This run uses the ASAP7 PDK with modified .lib files. The gates' delay, capacitance and power values were changed, so the results differ from those of the original ASAP7. The other PDK files (.lef, .gds, wire RC) are unchanged.

===== config.mk =====
export PLATFORM = asap7
export DESIGN_NAME = alu_pipe
export DESIGN_NICKNAME = d
export VERILOG_FILES = /design/src/rtl/alu_pipe.sv
export SDC_FILE = /design/constraint.sdc
export NUM_CORES = 1
export LEC_CHECK = 0
export BUFFER_PORTS_ARGS = -buffer_cell BUFx2_ASAP7_75t_R
export CAP_MARGIN = 20
export CORE_ASPECT_RATIO = 0.6
export CORE_UTILIZATION = 60
export CORNER = WC
export CTS_CLUSTER_SIZE = 30
export DETAILED_ROUTE_END_ITERATION = 7
export GPL_TIMING_DRIVEN = 0
export PLACE_DENSITY = 0.91
export SKIP_LAST_GASP = 1
export SYNTH_ARGS = -nofsm -noshare
export SYNTH_HDL_FRONTEND = slang
export SYNTH_SLANG_ARGS = --single-unit
export WC_NLDM_LIB_FILES = /design/modified/asap7sc7p5t_AO_RVT_SS_nldm_211120.lib /design/modified/asap7sc7p5t_INVBUF_RVT_SS_nldm_220122.lib /design/modified/asap7sc7p5t_OA_RVT_SS_nldm_211120.lib /design/modified/asap7sc7p5t_SIMPLE_RVT_SS_nldm_211120.lib /design/modified/asap7sc7p5t_SEQ_RVT_SS_nldm_220123.lib

===== constraint.sdc =====
# times in ps, capacitances in fF
create_clock -name CLOCK -period 1120 [get_ports CLOCK]
set_clock_uncertainty 15 [all_clocks]
set_input_delay 112 -clock CLOCK [delete_from_list [all_inputs] [get_ports CLOCK]]
set_output_delay 112 -clock CLOCK [all_outputs]
set_load 10 [all_outputs]

===== src/rtl/alu_pipe.sv =====
// Two-stage pipelined integer ALU with valid/ready handshakes, NZCV flag generation
// and an architectural flag register; stage 1 latches operands, stage 2 drives outputs.
module alu_pipe #(
    parameter int unsigned WIDTH = 64,
    parameter int unsigned TAG_W = 5
) (
    input  logic             CLOCK,
    input  logic             RESET_N,
    input  logic             FLUSH,
    input  logic             IN_VALID,
    output logic             IN_READY,
    input  logic [WIDTH-1:0] A,
    input  logic [WIDTH-1:0] B,
    input  logic [3:0]       CONTROL,
    input  logic             SETFLAGS,
    input  logic [TAG_W-1:0] IN_TAG,
    output logic             OUT_VALID,
    input  logic             OUT_READY,
    output logic [WIDTH-1:0] RESULT,
    output logic             ZEROFLAG,
    output logic             NEG,
    output logic             CARRY,
    output logic             OVF,
    output logic             ILLEGAL,
    output logic [TAG_W-1:0] OUT_TAG,
    output logic [3:0]       FLAGS
);

    localparam int unsigned SHW = $clog2(WIDTH);

    typedef enum logic [3:0] {
        OP_AND   = 4'b0000,
        OP_OR    = 4'b0001,
        OP_ADD   = 4'b0010,
        OP_XOR   = 4'b0011,
        OP_SUB   = 4'b0110,
        OP_PASSB = 4'b0111,
        OP_LSL   = 4'b1000,
        OP_LSR   = 4'b1001,
        OP_ASR   = 4'b1010,
        OP_NOR   = 4'b1100
    } alu_op_e;

    logic             s1_valid;
    logic [WIDTH-1:0] s1_a;
    logic [WIDTH-1:0] s1_b;
    logic [3:0]       s1_ctrl;
    logic             s1_setf;
    logic [TAG_W-1:0] s1_tag;

    logic             s1_adv;
    logic             s2_adv;

    logic [WIDTH:0]   sum;
    logic [WIDTH:0]   diff;
    logic [SHW-1:0]   shamt;
    logic [WIDTH-1:0] alu_res;
    logic             alu_c;
    logic             alu_v;
    logic             alu_ill;
    logic             alu_n;
    logic             alu_z;

    assign s2_adv   = !OUT_VALID || OUT_READY;
    assign s1_adv   = !s1_valid || s2_adv;
    assign IN_READY = FLUSH || s1_adv;

    always_ff @(posedge CLOCK or negedge RESET_N) begin
        if (!RESET_N) begin
            s1_valid <= 1'b0;
            s1_a     <= '0;
            s1_b     <= '0;
            s1_ctrl  <= '0;
            s1_setf  <= 1'b0;
            s1_tag   <= '0;
        end else if (FLUSH) begin
            s1_valid <= 1'b0;
        end else if (s1_adv) begin
            s1_valid <= IN_VALID;
            if (IN_VALID) begin
                s1_a    <= A;
                s1_b    <= B;
                s1_ctrl <= CONTROL;
                s1_setf <= SETFLAGS;
                s1_tag  <= IN_TAG;
            end
        end
    end

    always_comb begin
        sum     = {1'b0, s1_a} + {1'b0, s1_b};
        diff    = {1'b0, s1_a} + {1'b0, ~s1_b} + {{WIDTH{1'b0}}, 1'b1};
        shamt   = s1_b[SHW-1:0];
        alu_res = '0;
        alu_c   = 1'b0;
        alu_v   = 1'b0;
        alu_ill = 1'b0;
        case (alu_op_e'(s1_ctrl))
            OP_AND:   alu_res = s1_a & s1_b;
            OP_OR:    alu_res = s1_a | s1_b;
            OP_XOR:   alu_res = s1_a ^ s1_b;
            OP_NOR:   alu_res = ~(s1_a | s1_b);
            OP_PASSB: alu_res = s1_b;
            OP_ADD: begin
                alu_res = sum[WIDTH-1:0];
                alu_c   = sum[WIDTH];
                alu_v   = (s1_a[WIDTH-1] == s1_b[WIDTH-1]) && (sum[WIDTH-1] != s1_a[WIDTH-1]);
            end
            // carry-out of A + ~B + 1 is the inverted borrow
            OP_SUB: begin
                alu_res = diff[WIDTH-1:0];
                alu_c   = diff[WIDTH];
                alu_v   = (s1_a[WIDTH-1] != s1_b[WIDTH-1]) && (diff[WIDTH-1] != s1_a[WIDTH-1]);
            end
            OP_LSL:   alu_res = s1_a << shamt;
            OP_LSR:   alu_res = s1_a >> shamt;
            OP_ASR:   alu_res = WIDTH'($signed(s1_a) >>> shamt);
            default:  alu_ill = 1'b1;
        endcase
        alu_n = alu_res[WIDTH-1];
        alu_z = (alu_res == '0);
    end

    always_ff @(posedge CLOCK or negedge RESET_N) begin
        if (!RESET_N) begin
            OUT_VALID <= 1'b0;
            RESULT    <= '0;
            ZEROFLAG  <= 1'b0;
            NEG       <= 1'b0;
            CARRY     <= 1'b0;
            OVF       <= 1'b0;
            ILLEGAL   <= 1'b0;
            OUT_TAG   <= '0;
            FLAGS     <= '0;
        end else if (FLUSH) begin
            OUT_VALID <= 1'b0;
        end else if (s2_adv) begin
            OUT_VALID <= s1_valid;
            if (s1_valid) begin
                RESULT   <= alu_res;
                ZEROFLAG <= alu_z;
                NEG      <= alu_n;
                CARRY    <= alu_c;
                OVF      <= alu_v;
                ILLEGAL  <= alu_ill;
                OUT_TAG  <= s1_tag;
                if (s1_setf && !alu_ill) begin
                    FLAGS <= {alu_n, alu_z, alu_c, alu_v};
                end
            end
        end
    end

endmodule


===== asap7_excerpts/config.mk =====
# Some lines of asap7/config.mk
# A value set with ?= is a default, which the design's own settings replace.
export DONT_USE_CELLS          = *x1p*_ASAP7* *xp*_ASAP7*
export DONT_USE_CELLS          += SDF* ICG*
export IO_PLACER_H             ?= M4
export IO_PLACER_V             ?= M5
export MIN_ROUTING_LAYER       ?= M2
export MIN_CLK_ROUTING_LAYER   ?= M4
export MAX_ROUTING_LAYER       ?= M7

===== asap7_excerpts/tech.lef =====
# Some lines of asap7/lef/asap7_tech_1x_201209.lef
LAYER M1
  TYPE ROUTING ;
  DIRECTION VERTICAL ;
  PITCH 0.036 ;
  WIDTH 0.018 ;
END M1
LAYER M2
  TYPE ROUTING ;
  DIRECTION HORIZONTAL ;
  WIDTH 0.018 ;
  PITCH 0.045 0.036 ;
END M2
LAYER M3
  TYPE ROUTING ;
  DIRECTION VERTICAL ;
  PITCH 0.036 ;
  WIDTH 0.018 ;
END M3
LAYER M4
  TYPE ROUTING ;
  DIRECTION HORIZONTAL ;
  PITCH 0.048 ;
  WIDTH 0.024 ;
END M4
LAYER M5
  TYPE ROUTING ;
  DIRECTION VERTICAL ;
  PITCH 0.048 ;
  WIDTH 0.024 ;
END M5
LAYER M6
  TYPE ROUTING ;
  DIRECTION HORIZONTAL ;
  PITCH 0.064 ;
  WIDTH 0.032 ;
END M6
LAYER M7
  TYPE ROUTING ;
  DIRECTION VERTICAL ;
  PITCH 0.064 ;
  WIDTH 0.032 ;
  TYPE ROUTING ;
  DIRECTION VERTICAL ;
END M7
# Some lines of asap7/lef/asap7sc7p5t_28_R_1x_220121a.lef
SITE asap7sc7p5t
  CLASS CORE ;
  SIZE 0.054 BY 0.270 ;
END asap7sc7p5t

===== asap7_excerpts/setRC.tcl =====
# Some lines of asap7/setRC.tcl
# kohm/um and fF/um, for estimates until the routed wires are extracted.
set_layer_rc -layer M2 -resistance 4.62311E-02 -capacitance 1.84542E-01
set_layer_rc -layer M3 -resistance 3.63251E-02 -capacitance 1.53955E-01
set_layer_rc -layer M4 -resistance 2.03083E-02 -capacitance 1.89434E-01
set_layer_rc -layer M5 -resistance 1.93005E-02 -capacitance 1.71593E-01
set_layer_rc -layer M6 -resistance 1.18619E-02 -capacitance 1.76146E-01
set_layer_rc -layer M7 -resistance 1.25311E-02 -capacitance 1.47030E-01
set_wire_rc -signal -resistance 3.23151E-02 -capacitance 1.73323E-01
set_wire_rc -clock -resistance 5.13971E-02 -capacitance 1.44549E-01

===== asap7_excerpts/modified/cells.lib =====
/* Modified .lib (not the original ASAP7 values) */
/* Excerpt of the modified library that the flow read. Cells: for some kinds of gate, the type with
   the most total area after synthesis. Some cells of the worst setup path after layout are
   included. Delay tables are given for some arcs of that path, cut to the rows and columns near its
   slews and loads. Where several tables fit an arc's edges, the slowest sets its delay; tables that
   set no delay on this path are left out. Further tables are examples, with their first few index
   points only. All files have the units and conditions of the first. Other cells, attributes and
   tables are omitted. */
/* /design/modified/asap7sc7p5t_AO_RVT_SS_nldm_211120.lib (modified) */
library (asap7sc7p5t_AO_RVT_SS_nldm_211120) {
  delay_model : table_lookup;
  capacitive_load_unit (1,ff);
  leakage_power_unit : "1pW";
  time_unit : "1ps";
  voltage_unit : "1V";
  nom_voltage : 0.63;
  lu_table_template (delay_template_7x7_x1) {
    variable_1 : input_net_transition;
    variable_2 : total_output_net_capacitance;
  }
  power_lut_template (power_template_7x7_x1) {
    variable_1 : input_transition_time;
    variable_2 : total_output_net_capacitance;
  }
  cell (AO21x1_ASAP7_75t_R) {
    area : 0.08748;
    leakage_power () {
      value : 2265.71;
    }
    pin (Y) {
      direction : output;
      function : "(A1 * A2) + (B)";
      internal_power () {
        related_pin : "B";
        when : "(!A1 * !A2)";
        rise_power (power_template_7x7_x1) {
          index_1 ("5, 10, 20");
          index_2 ("0.72, 1.44, 2.88");
          values ( \
            "0.0594485, 0.0613987, 0.0628891", \
            "0.0577265, 0.0597522, 0.0613834", \
            "0.0545604, 0.0563527, 0.0583821" \
          );
        }
      }
    }
    pin (A1) {
      direction : input;
      capacitance : 0.39617;
    }
    pin (A2) {
      direction : input;
      capacitance : 0.406754;
    }
    pin (B) {
      direction : input;
      capacitance : 0.407439;
    }
  }
  cell (AOI221x1_ASAP7_75t_R) {
    area : 0.20412;
    pin (Y) {
      direction : output;
      function : "(!A1 * !B1 * !C) + (!A1 * !B2 * !C) + (!A2 * !B1 * !C) + (!A2 * !B2 * !C)";
      timing () {
        related_pin : "C";
        timing_sense : negative_unate;
        timing_type : combinational;
        when : "(A1 * !A2 * B1 * !B2)";
        cell_rise (delay_template_7x7_x1) {
          index_1 ("10, 20, 40");
          index_2 ("0.72, 1.44, 2.88, 5.76");
          values ( \
            "25.6009, 34.5983, 52.0244, 86.9256", \
            "28.8429, 37.7326, 55.328, 90.5375", \
            "35.4598, 45.1119, 62.7276, 97.8784" \
          );
        }
      }
    }
    pin (A1) {
      direction : input;
      capacitance : 0.63208;
    }
    pin (A2) {
      direction : input;
      capacitance : 0.597311;
    }
    pin (B1) {
      direction : input;
      capacitance : 0.633043;
    }
    pin (B2) {
      direction : input;
      capacitance : 0.602319;
    }
    pin (C) {
      direction : input;
      capacitance : 0.628798;
    }
  }
}
/* /design/modified/asap7sc7p5t_INVBUF_RVT_SS_nldm_220122.lib (modified) */
library (asap7sc7p5t_INVBUF_RVT_SS_nldm_211120) {
  lu_table_template (delay_template_7x7_x1) {
    variable_1 : input_net_transition;
    variable_2 : total_output_net_capacitance;
  }
  power_lut_template (power_template_7x7_x1) {
    variable_1 : input_transition_time;
    variable_2 : total_output_net_capacitance;
  }
  cell (BUFx2_ASAP7_75t_R) {
    area : 0.0729;
    leakage_power () {
      value : 2979.72;
    }
    pin (Y) {
      direction : output;
      function : "A";
      internal_power () {
        related_pin : "A";
        rise_power (power_template_7x7_x1) {
          index_1 ("5, 10");
          index_2 ("1.44, 2.88, 5.76");
          values ( \
            "0.138303, 0.144603, 0.149533", \
            "0.136391, 0.14248, 0.147462" \
          );
        }
      }
    }
    pin (A) {
      direction : input;
      capacitance : 0.37481;
    }
  }
  cell (BUFx6f_ASAP7_75t_R) {
    area : 0.1458;
    pin (Y) {
      direction : output;
      function : "A";
      timing () {
        related_pin : "A";
        timing_sense : positive_unate;
        timing_type : combinational;
        cell_rise (delay_template_7x7_x1) {
          index_1 ("10, 20, 40, 80");
          index_2 ("2.88, 5.76, 11.52");
          values ( \
            "20.8649, 24.4476, 30.6455", \
            "24.264, 27.7572, 33.9544", \
            "30.3917, 33.8628, 40.1492", \
            "39.0258, 42.6777, 49.0534" \
          );
        }
      }
    }
    pin (A) {
      direction : input;
      capacitance : 0.828238;
    }
  }
  cell (INVx1_ASAP7_75t_R) {
    area : 0.04374;
    leakage_power () {
      value : 784.945;
    }
    pin (Y) {
      direction : output;
      function : "!A";
      timing () {
        related_pin : "A";
        timing_sense : negative_unate;
        timing_type : combinational;
        cell_rise (delay_template_7x7_x1) {
          index_1 ("40, 80, 160");
          index_2 ("5.76, 11.52");
          values ( \
            "71.3974, 118.702", \
            "90.9947, 138.447", \
            "124.125, 177.82" \
          );
        }
      }
    }
    pin (A) {
      direction : input;
      capacitance : 0.497739;
    }
  }
}
/* /design/modified/asap7sc7p5t_OA_RVT_SS_nldm_211120.lib (modified) */
library (asap7sc7p5t_OA_RVT_SS_nldm_211120) {
  lu_table_template (delay_template_7x7_x1) {
    variable_1 : input_net_transition;
    variable_2 : total_output_net_capacitance;
  }
  cell (OA211x2_ASAP7_75t_R) {
    area : 0.11664;
    leakage_power () {
      value : 4085.39;
    }
    pin (Y) {
      direction : output;
      function : "(A1 * B * C) + (A2 * B * C)";
      timing () {
        related_pin : "A1";
        timing_sense : positive_unate;
        timing_type : combinational;
        cell_rise (delay_template_7x7_x1) {
          index_1 ("5, 10");
          index_2 ("1.44, 2.88");
          values ( \
            "32.5372, 38.1482", \
            "33.7304, 39.3277" \
          );
        }
      }
    }
    pin (A1) {
      direction : input;
      capacitance : 0.362014;
    }
    pin (A2) {
      direction : input;
      capacitance : 0.385122;
    }
    pin (B) {
      direction : input;
      capacitance : 0.291954;
    }
    pin (C) {
      direction : input;
      capacitance : 0.300125;
    }
  }
}
/* /design/modified/asap7sc7p5t_SIMPLE_RVT_SS_nldm_211120.lib (modified) */
library (asap7sc7p5t_SIMPLE_RVT_SS_nldm_211120) {
  lu_table_template (delay_template_7x7_x1) {
    variable_1 : input_net_transition;
    variable_2 : total_output_net_capacitance;
  }
  cell (AND2x2_ASAP7_75t_R) {
    area : 0.08748;
    leakage_power () {
      value : 4178.15;
    }
    pin (Y) {
      direction : output;
      function : "(A * B)";
    }
    pin (A) {
      direction : input;
      capacitance : 0.308772;
    }
    pin (B) {
      direction : input;
      capacitance : 0.338368;
    }
  }
  cell (AND4x1_ASAP7_75t_R) {
    area : 0.10206;
    pin (Y) {
      direction : output;
      function : "(A * B * C * D)";
      timing () {
        related_pin : "B";
        timing_sense : positive_unate;
        timing_type : combinational;
        cell_rise (delay_template_7x7_x1) {
          index_1 ("40, 80, 160");
          index_2 ("0.72, 1.44");
          values ( \
            "48.3672, 54.6809", \
            "56.4136, 62.9691", \
            "68.7918, 75.4721" \
          );
        }
      }
      timing () {
        related_pin : "D";
        timing_sense : positive_unate;
        timing_type : combinational;
        cell_rise (delay_template_7x7_x1) {
          index_1 ("80, 160, 320");
          index_2 ("0.72, 1.44, 2.88");
          values ( \
            "54.0851, 60.6569, 71.5866", \
            "62.3638, 69.0662, 80.3571", \
            "74.688, 81.971, 93.6914" \
          );
        }
      }
    }
    pin (A) {
      direction : input;
      capacitance : 0.381612;
    }
    pin (B) {
      direction : input;
      capacitance : 0.352549;
    }
    pin (C) {
      direction : input;
      capacitance : 0.350043;
    }
    pin (D) {
      direction : input;
      capacitance : 0.363272;
    }
  }
  cell (MAJx2_ASAP7_75t_R) {
    area : 0.13122;
    leakage_power () {
      value : 3713.1;
    }
    pin (Y) {
      direction : output;
      function : "(A * B) + (A * C) + (B * C)";
      timing () {
        related_pin : "A";
        timing_sense : positive_unate;
        timing_type : combinational;
        cell_rise (delay_template_7x7_x1) {
          index_1 ("5, 10, 20");
          index_2 ("1.44, 2.88");
          values ( \
            "24.7338, 29.3276", \
            "25.9236, 30.5046", \
            "28.4173, 32.9883" \
          );
        }
      }
    }
    pin (A) {
      direction : input;
      capacitance : 0.41691;
    }
    pin (B) {
      direction : input;
      capacitance : 0.784672;
    }
    pin (C) {
      direction : input;
      capacitance : 0.661966;
    }
  }
  cell (NAND2x1_ASAP7_75t_R) {
    area : 0.08748;
    leakage_power () {
      value : 1540.05;
    }
    pin (Y) {
      direction : output;
      function : "(!A) + (!B)";
      timing () {
        related_pin : "A";
        timing_sense : negative_unate;
        timing_type : combinational;
        cell_rise (delay_template_7x7_x1) {
          index_1 ("5, 10, 20");
          index_2 ("0.72, 1.44, 2.88");
          values ( \
            "17.3606, 22.8654, 33.6431", \
            "19.2676, 24.8196, 35.6421", \
            "23.3705, 28.8889, 39.7117" \
          );
        }
      }
    }
    pin (A) {
      direction : input;
      capacitance : 0.952646;
    }
    pin (B) {
      direction : input;
      capacitance : 0.952177;
    }
  }
  cell (NOR2x1_ASAP7_75t_R) {
    area : 0.08748;
    leakage_power () {
      value : 3232.55;
    }
    pin (Y) {
      direction : output;
      function : "(!A * !B)";
      timing () {
        related_pin : "A";
        timing_sense : negative_unate;
        timing_type : combinational;
        cell_rise (delay_template_7x7_x1) {
          index_1 ("5, 10, 20");
          index_2 ("0.72, 1.44");
          values ( \
            "17.152, 22.8716", \
            "19.1595, 24.9215", \
            "22.6347, 28.4398" \
          );
        }
      }
    }
    pin (A) {
      direction : input;
      capacitance : 0.911999;
    }
    pin (B) {
      direction : input;
      capacitance : 0.926984;
    }
  }
  cell (OR3x1_ASAP7_75t_R) {
    area : 0.08748;
    leakage_power () {
      value : 1550.24;
    }
    pin (Y) {
      direction : output;
      function : "(A) + (B) + (C)";
      timing () {
        related_pin : "C";
        timing_sense : positive_unate;
        timing_type : combinational;
        cell_fall (delay_template_7x7_x1) {
          index_1 ("80, 160");
          index_2 ("0.72, 1.44, 2.88");
          values ( \
            "43.0134, 47.4256, 54.5223", \
            "49.2457, 53.961, 61.4205" \
          );
        }
      }
    }
    pin (A) {
      direction : input;
      capacitance : 0.439343;
    }
    pin (B) {
      direction : input;
      capacitance : 0.408722;
    }
    pin (C) {
      direction : input;
      capacitance : 0.409139;
    }
  }
  cell (TIEHIx1_ASAP7_75t_R) {
    area : 0.04374;
    leakage_power () {
      value : 1.89591;
    }
    pin (H) {
      direction : output;
      function : "1";
    }
  }
  cell (XNOR2x2_ASAP7_75t_R) {
    area : 0.16038;
    leakage_power () {
      value : 5051.14;
    }
    pin (Y) {
      direction : output;
      function : "(A * B) + (!A * !B)";
      timing () {
        related_pin : "A";
        timing_sense : positive_unate;
        timing_type : combinational;
        when : "B";
        cell_rise (delay_template_7x7_x1) {
          index_1 ("5, 10");
          index_2 ("1.44, 2.88");
          values ( \
            "23.8472, 28.2482", \
            "24.8368, 29.2394" \
          );
        }
      }
    }
    pin (A) {
      direction : input;
      capacitance : 0.766862;
    }
    pin (B) {
      direction : input;
      capacitance : 0.729972;
    }
  }
}
/* /design/modified/asap7sc7p5t_SEQ_RVT_SS_nldm_220123.lib (modified) */
library (asap7sc7p5t_SEQ_RVT_SS_nldm_220123) {
  lu_table_template (delay_template_7x7) {
    variable_1 : input_net_transition;
    variable_2 : total_output_net_capacitance;
  }
  power_lut_template (passive_power_template_7x1) {
    variable_1 : input_transition_time;
  }
  cell (DFFASRHQNx1_ASAP7_75t_R) {
    area : 0.37908;
    leakage_power () {
      value : 9730.67;
    }
    pin (QN) {
      direction : output;
      function : "IQN";
      timing () {
        related_pin : "CLK";
        timing_sense : non_unate;
        timing_type : rising_edge;
        cell_fall (delay_template_7x7) {
          index_1 ("20, 40");
          index_2 ("2.88, 5.76, 11.52");
          values ( \
            "128.037, 152.074, 190.312", \
            "136.126, 160.147, 198.426" \
          );
        }
      }
    }
    pin (CLK) {
      direction : input;
      capacitance : 0.429642;
      internal_power () {
        when : "(!D * !RESETN * !SETN * !QN)";
        rise_power (passive_power_template_7x1) {
          index_1 ("5, 10, 20");
          values ( \
            "0.23774, 0.23598, 0.233191" \
          );
        }
      }
    }
    pin (D) {
      direction : input;
      capacitance : 0.522533;
    }
    pin (RESETN) {
      direction : input;
      capacitance : 0.696985;
    }
    pin (SETN) {
      direction : input;
      capacitance : 1.01615;
    }
    ff (IQN,IQNN) {
      clear : "!SETN";
      clocked_on : "CLK";
      next_state : "!D";
      preset : "!RESETN";
    }
  }
}

# results with the modified .lib
## After elaboration in Yosys (flattened, before gate mapping)

Index checks and enable logic that the tools add are counted.

- $add $sub $neg: 3
- Equality and inequality tests: 13
- Shift operators: 3
- Mux-type cells: 8
- Bitwise operators: 6
- Reductions and logical operators: 16

Operator list:

| operator | count |
|---|---|
| $pmux 64 s10 | 1 |
| $add 64x64->65 | 2 |
| $not 64->64 | 2 |
| $add 65x1->65 const B | 1 |
| $and 64x64->64 | 1 |
| $logic_not 64->1 | 1 |
| $or 64x64->64 | 1 |
| $shl 64x6->64 | 1 |
| $shr 64x6->64 | 1 |
| $sshr 64x6->64 | 1 |
| $xor 64x64->64 | 1 |
| $eq 4x4->1 const B | 4 |
| $reduce_or 10->1 | 1 |
| $eq 4x2->1 const B | 2 |
| $eq 4x3->1 const B | 2 |
| $reduce_and 3->1 | 2 |
| $mux 1 | 5 |
| $eq 4x1->1 const B | 1 |
| $logic_not 4->1 | 1 |
| $pmux 1 s2 | 2 |
| $reduce_and 4->1 | 1 |
| $reduce_bool 2->1 | 2 |
| $logic_and 1x1->1 | 3 |
| $logic_or 1x1->1 | 3 |
| 4 further kinds | 7 |

- Bits in registers: 218
- Input bits: 143
- Output and inout port bits: 80
- Word-level logic and storage cells: 64

## Logic depth before layout (Yosys ltp)

- Depth in word-level cells: 6
- Gate-level depth with buffers: 22
- Mapped depth without buffers: 15

## Worst setup path before layout

No wires, ideal clock.

- Path type: reg-to-reg
- Start: reg s1_b[0]
- End: reg ZEROFLAG
- Arrival: 979.0 ps
- Setup slack: 88.2 ps
- Stages on the path, launching flop included: 23
- Buffers on the path: 7
- Clock period less this slack: 1,031.8 ps
- Cells stage by stage: DFFASRHQNx1 INVx1 BUFx2 BUFx2 BUFx2 BUFx2 BUFx2 AND2x2 FAx1 MAJx2 OA21x2 OA21x2 AO21x1 BUFx2 AO21x1 AO21x1 XNOR2x2 OA21x2 AND5x1 AND4x1 AND5x1 AO22x2 BUFx6f

- Word-level cells in the longest chain between the ends: 5

Ends and longest elaborated chain:

| what | RTL line | RTL |
|---|---|---|
| from (decl) | 46 | `logic [WIDTH-1:0] s1_b;` |
| from (signal assigned) | 72 | `s1_b <= '0;` |
| from (signal assigned) | 82 | `s1_b <= B;` |
| $not 64->64 | 92 | `diff = {1'b0, s1_a} + {1'b0, ~s1_b} + {{WIDTH{1'b0}}, 1'b1};` |
| $add 64x64->65 | 92 |  |
| $add 65x1->65 | 92 |  |
| $pmux 64 s10 * | 98 | `case (alu_op_e'(s1_ctrl))` |
| $logic_not 64->1 * | 121 | `alu_z = (alu_res == '0);` |
| to (signal assigned) | 141 | `ZEROFLAG <= alu_z;` |
| to (decl) | 20 | `output logic ZEROFLAG,` |

Mark *: on every way between the ends. The rest lies on a longest branch, timed or not.
A chain may end at the register's enable or synchronous reset.

## Worst setup path after layout

- Start: reg s1_b[3]
- End: reg ZEROFLAG

Same word-level chain as after synthesis.

## The excerpt's cells in the synthesized netlist

Cells by type:

| library cell | count | area of all instances (µm²) |
|---|---|---|
| DFFASRHQNx1 | 217 | 82.260 |
| BUFx2 | 637 | 46.437 |
| AO21x1 | 486 | 42.515 |
| OA211x2 | 357 | 41.640 |
| NAND2x1 | 324 | 28.344 |
| AND2x2 | 300 | 26.244 |
| NOR2x1 | 259 | 22.657 |
| XNOR2x2 | 122 | 19.566 |
| OR3x1 | 205 | 17.933 |
| MAJx2 | 79 | 10.366 |
| INVx1 | 234 | 10.235 |
| AND4x1 | 84 | 8.573 |
| AOI221x1 | 30 | 6.124 |
| BUFx6f | 2 | 0.292 |
| TIEHIx1 | 1 | 0.044 |
| other types (32) | 1,541 | 186.318 |
| total | 4,878 | 549.549 |

## Worst setup path after layout, arc by arc

Extracted parasitics: loads include the wires, and delays are computed at the effective capacitance, not at the whole load.

- Path type: reg-to-reg
- Clock arrival at the launching flip-flop: 116.2 ps

Arcs:

| library cell | pins | edge in and out | wire delay to the input (ps) | input slew (ps) | load capacitance (fF) | arc delay (ps) |
|---|---|---|---|---|---|---|
| DFFASRHQNx1 | CLK -> QN | rise -> fall | 0.0 | 20.9 | 3.07 | 129.7 |
| INVx1 | A -> Y | fall -> rise | 0.6 | 73.2 | 10.58 | 126.3 |
| BUFx2 | A -> Y | rise -> rise | 2.3 | 213.5 | 12.85 | 97.7 |
| BUFx2 | A -> Y | rise -> rise | 0.5 | 96.9 | 8.62 | 68.2 |
| BUFx2 | A -> Y | rise -> rise | 0.3 | 66.6 | 10.61 | 67.0 |
| AND3x1 | A -> Y | rise -> rise | 3.5 | 81.3 | 2.01 | 60.2 |
| AO21x1 | B -> Y | rise -> rise | 0.4 | 39.1 | 2.36 | 52.8 |
| AOI211x1 | A2 -> Y | rise -> fall | 0.5 | 53.5 | 2.26 | 64.9 |
| OR3x1 | C -> Y | fall -> fall | 0.4 | 85.3 | 2.52 | 52.9 |
| AOI221x1 | C -> Y | fall -> rise | 0.6 | 29.9 | 2.85 | 58.3 |
| AND4x1 | D -> Y | rise -> rise | 0.5 | 102.5 | 1.30 | 61.7 |
| AND5x1 | E -> Y | rise -> rise | 0.3 | 31.8 | 0.69 | 62.2 |
| AND5x1 | E -> Y | rise -> rise | 0.1 | 27.2 | 2.17 | 70.9 |
| AND4x1 | B -> Y | rise -> rise | 0.5 | 44.1 | 0.78 | 49.7 |
| AO22x2 | B2 -> Y | rise -> rise | 0.1 | 23.3 | 1.04 | 44.6 |
| BUFx6f | A -> Y | rise -> rise | 0.2 | 23.2 | 0.71 | 22.6 |

- Arrival: 1,216.7 ps
- Required time: 1,183.8 ps
- Setup slack: -32.9 ps

# results with the modified .lib
==> results.sh <==
export IMPL_wl_m2_mm=5.62
export IMPL_cts_max_level=1
export IMPL_grt_pass1_wl_mm=34.6
export IMPL_cts_sinks=217
export IMPL_gr_total_overflow=0
export IMPL_cp_data_arrival_time_ps=1217
export IMPL_area_growth_pct=7.84
export IMPL_cts_max_path_buffers=3
export IMPL_peakVddDrop_mv=1.18
export IMPL_fmaxAchievable_ghz=0.867
export IMPL_hold_path_class="input pin to flop"
export IMPL_layout_cells_non_filler=5574
export IMPL_max_stage_delay_ps=130
export IMPL_synth_seq_cells=217
export IMPL_cp_end_kind="flop"
export IMPL_drtPass1Iterations=8
export IMPL_core_rowCount=86
export IMPL_die_x_um=41.1
export IMPL_synth_cell_types=47
export IMPL_drt_iter0_markers=3989
export IMPL_hold_depth=3
export IMPL_ant_nets=0
export IMPL_clk_latency_ps=122
export IMPL_drv_cap=0
export IMPL_p_leak_nw=10900
export IMPL_ios=223
export IMPL_synth_area_leaders="DFFASRHQNx1, BUFx2, AO21x1"
export IMPL_numCtsBuffers=17
export IMPL_cp_start_kind="flop"
export IMPL_nFillCells=4760
export IMPL_grt_total_usage_pct=28.5
export IMPL_synth_main_ff_cell="DFFASRHQNx1"
export IMPL_slew_viol_final=0
export IMPL_vias=63059
export IMPL_seq_area_um2=82.3
export IMPL_cts_clk_slew_worst_paths_ps=21
export IMPL_wl_per_cell_um=4.75
export IMPL_p_per_area_nw_per_um2=2800
export IMPL_outcome="complete, but fails checks"
export IMPL_final_nets=5492
export IMPL_finalHoldViolCount=0
export IMPL_setup_tns_ps=-57.5
export IMPL_synthCells=4878
export IMPL_critical_path_top_delay_family="buffers and inverters"
export IMPL_wl_m4_mm=7.53
export IMPL_drive_gt1_share_pct=47.7
export IMPL_viasPerCell=11.3
export IMPL_port_buffers=222
export IMPL_routabilityCongestion=0.972
export IMPL_drc=6
export IMPL_finalSetupViolCount=2
export IMPL_fin_crit_sh_pct=103
export IMPL_ys_warn_count=1
export IMPL_path_common_cell="BUFx2"
export IMPL_r2r_cells=15
export IMPL_p_total_mw=1.66
export IMPL_maxSlewHeadroom_pct=27.9
export IMPL_async_reset_ff_share_pct=100
export IMPL_worst_slack_ps=-32.9
export IMPL_cts_root_buf="BUFx8"
export IMPL_syn_area_um2=550
export IMPL_grt_max_degree=73
export IMPL_path_cells="INVx1 -> BUFx2 -> BUFx2 -> BUFx2 -> AND3x1 -> AO21x1 -> AOI211x1 -> OR3x1 -> AOI221x1 -> AND4x1 -> AND5x1 -> AND5x1 -> AND4x1 -> AO22x2 -> BUFx6f"
export IMPL_slowest_stage="DFFASRHQNx1"
export IMPL_path_buf_inv=5
export IMPL_totalWireLength_mm=26.5
export IMPL_wl_m3_mm=8.89
export IMPL_antenna_cells=0
export IMPL_ys_seq_area_share_pct=15.0
export IMPL_crit_path_max_fanout=10
export IMPL_yosysTopAreaCell="DFFASRHQNx1"
export IMPL_fin_hold_ws_ps=14.3
export IMPL_dieHeight_um=25.4
export IMPL_cts_tree="done"
export IMPL_synth_top_area_share_pct=15.0
export IMPL_violations="DRC, setup timing"
export IMPL_cp_required_ps=1184
export IMPL_max_slew_worst_pin_slew_ps=231
export IMPL_synth_area_per_cell_um2=0.113
export IMPL_rsz0062_at_grt="no"
export IMPL_dp_slack_ps=-212
export IMPL_final_common_cell="BUFx2"
export IMPL_start_util_pct=60.6
export IMPL_dieArea_um2=1040
export IMPL_min_period_ps=1153
export IMPL_first_global_vias=49706
export IMPL_crit_type="flop to flop"
export IMPL_multi_input_area_um2=409
export IMPL_final_cell_mix="BUFx2, AO21x1, OA21x2"
export IMPL_hpwl_mm=21.0
export IMPL_core_area_um2=907
export IMPL_numPlacedInstances=5535
export IMPL_path_depth=15
where the power goes:
| part | total (mW) | leakage, nW | switching [mW] | internal [mW] |
|---|---|---|---|---|
| sequential | 0.258 | 1270 | 0.0269 | 0.230 |
| combinational | 1.24 | 9380 | 0.754 | 0.473 |
| clock | 0.164 | 225 | 0.0696 | 0.0946 |
| total | 1.66 | 10900 | 0.851 | 0.797 |
cell usage after synthesis, types with 25 or more instances:
cell type / instances
AND3x1: 128
OA21x2: 370
OAI22x1: 25
OR3x1: 205
MAJx2: 79
NAND2x1: 324
AO22x1: 88
AO21x1: 486
DFFASRHQNx1: 217
OAI21x1: 115
XNOR2x2: 122
OA33x2: 28
NOR2x1: 259
AOI211x1: 62
OA22x2: 39
AOI21x1: 66
AND4x1: 84
BUFx2: 637
AND2x2: 300
OA211x2: 357
AOI221x1: 30
OR4x1: 34
AO32x1: 99
OR2x2: 180
INVx1: 234
XOR2x2: 66
AO221x1: 68
sequential cells by signal (all words and copies together), names as in the netlist:
signal     flops
CARRY          1
FLAGS          4
ILLEGAL        1
OUT_TAG        5
OUT_VALID      1
OVF            1
RESULT        64
ZEROFLAG       1
s1_a          64
s1_b          64
s1_ctrl        4
s1_setf        1
s1_tag         5
s1_valid       1
kinds of logic (layout without fill, tap and decap cells):
group,Yosys count,count (layout),share of synthesized area [%]
flops,217,217,15.0
buf+inv,887,1151,10.6
compound gates,1941,1941,41.4
fa+ha+maj,81,81,1.96
simple gates,1563,1563,25.6
xor+xnor,188,188,5.49
other cells,1,217,0.00796
timing repair:
item                                   in CTS  in global routing
hold buffers                                2                  1
gates resized for setup                    25                 12
pin swaps                                   5                  6
cloned                                      0                  0
endpoints found under the hold margin      42                  2
setup endpoints to repair                  12                  2
setup buffers                               9                  4
final cells by class:
class                   instances  area share [%]
tie cells                     217            1.60
clock buffers                  24            1.05
flip-flops and latches        217            13.9
inverters                     235            1.74
repair buffers                241            3.27
multi-input cells            3773            69.1
plain buffers                 645            8.09
well taps                     216            1.06
clock inverters                 6           0.216
worst reg2reg max path: cells and delay by family (launching register included):
family / cells / stage delay (ps)
AO/OA/AOI/OAI: 4 / 222
buffers and inverters: 5 / 386
AND/OR/NAND/NOR: 6 / 363
flip-flops: 1 / 130
final timing paths:
path                       startpoint    endpoint  slack [ps]
min in group asynchronous     RESET_N     s1_b[1]          19
min reg2reg                RESULT[54]  RESULT[54]          89
max in group asynchronous     RESET_N    s1_b[46]         847
max                           s1_b[3]    ZEROFLAG         -33
min                             FLUSH   OUT_VALID          14
max reg2reg                   s1_b[3]    ZEROFLAG         -33
through the flow:
step	util, %	cell area, um2
6_report	65.4	593
5_1_grt	65.4	593
4_1_cts	65.3	592
3_5_place_dp	64.3	583
3_3_place_gp	64.1	581
2_1_floorplan	-	559
layer usage:
metal / part of all wire [%] / vias to the layer above / GRT usage, %
M5: 7.9 / 1612 / 9.55
M2: 21 / 29168 / 51.0
M3: 34 / 10145 / 42.7
M6: 8.6 / 206 / 12.3
M7: 0.31 / - / 0.275
M1: - / 18413 / -
M4: 28 / 3515 / 32.6
Note: power is estimated with default switching activity, not from simulation.
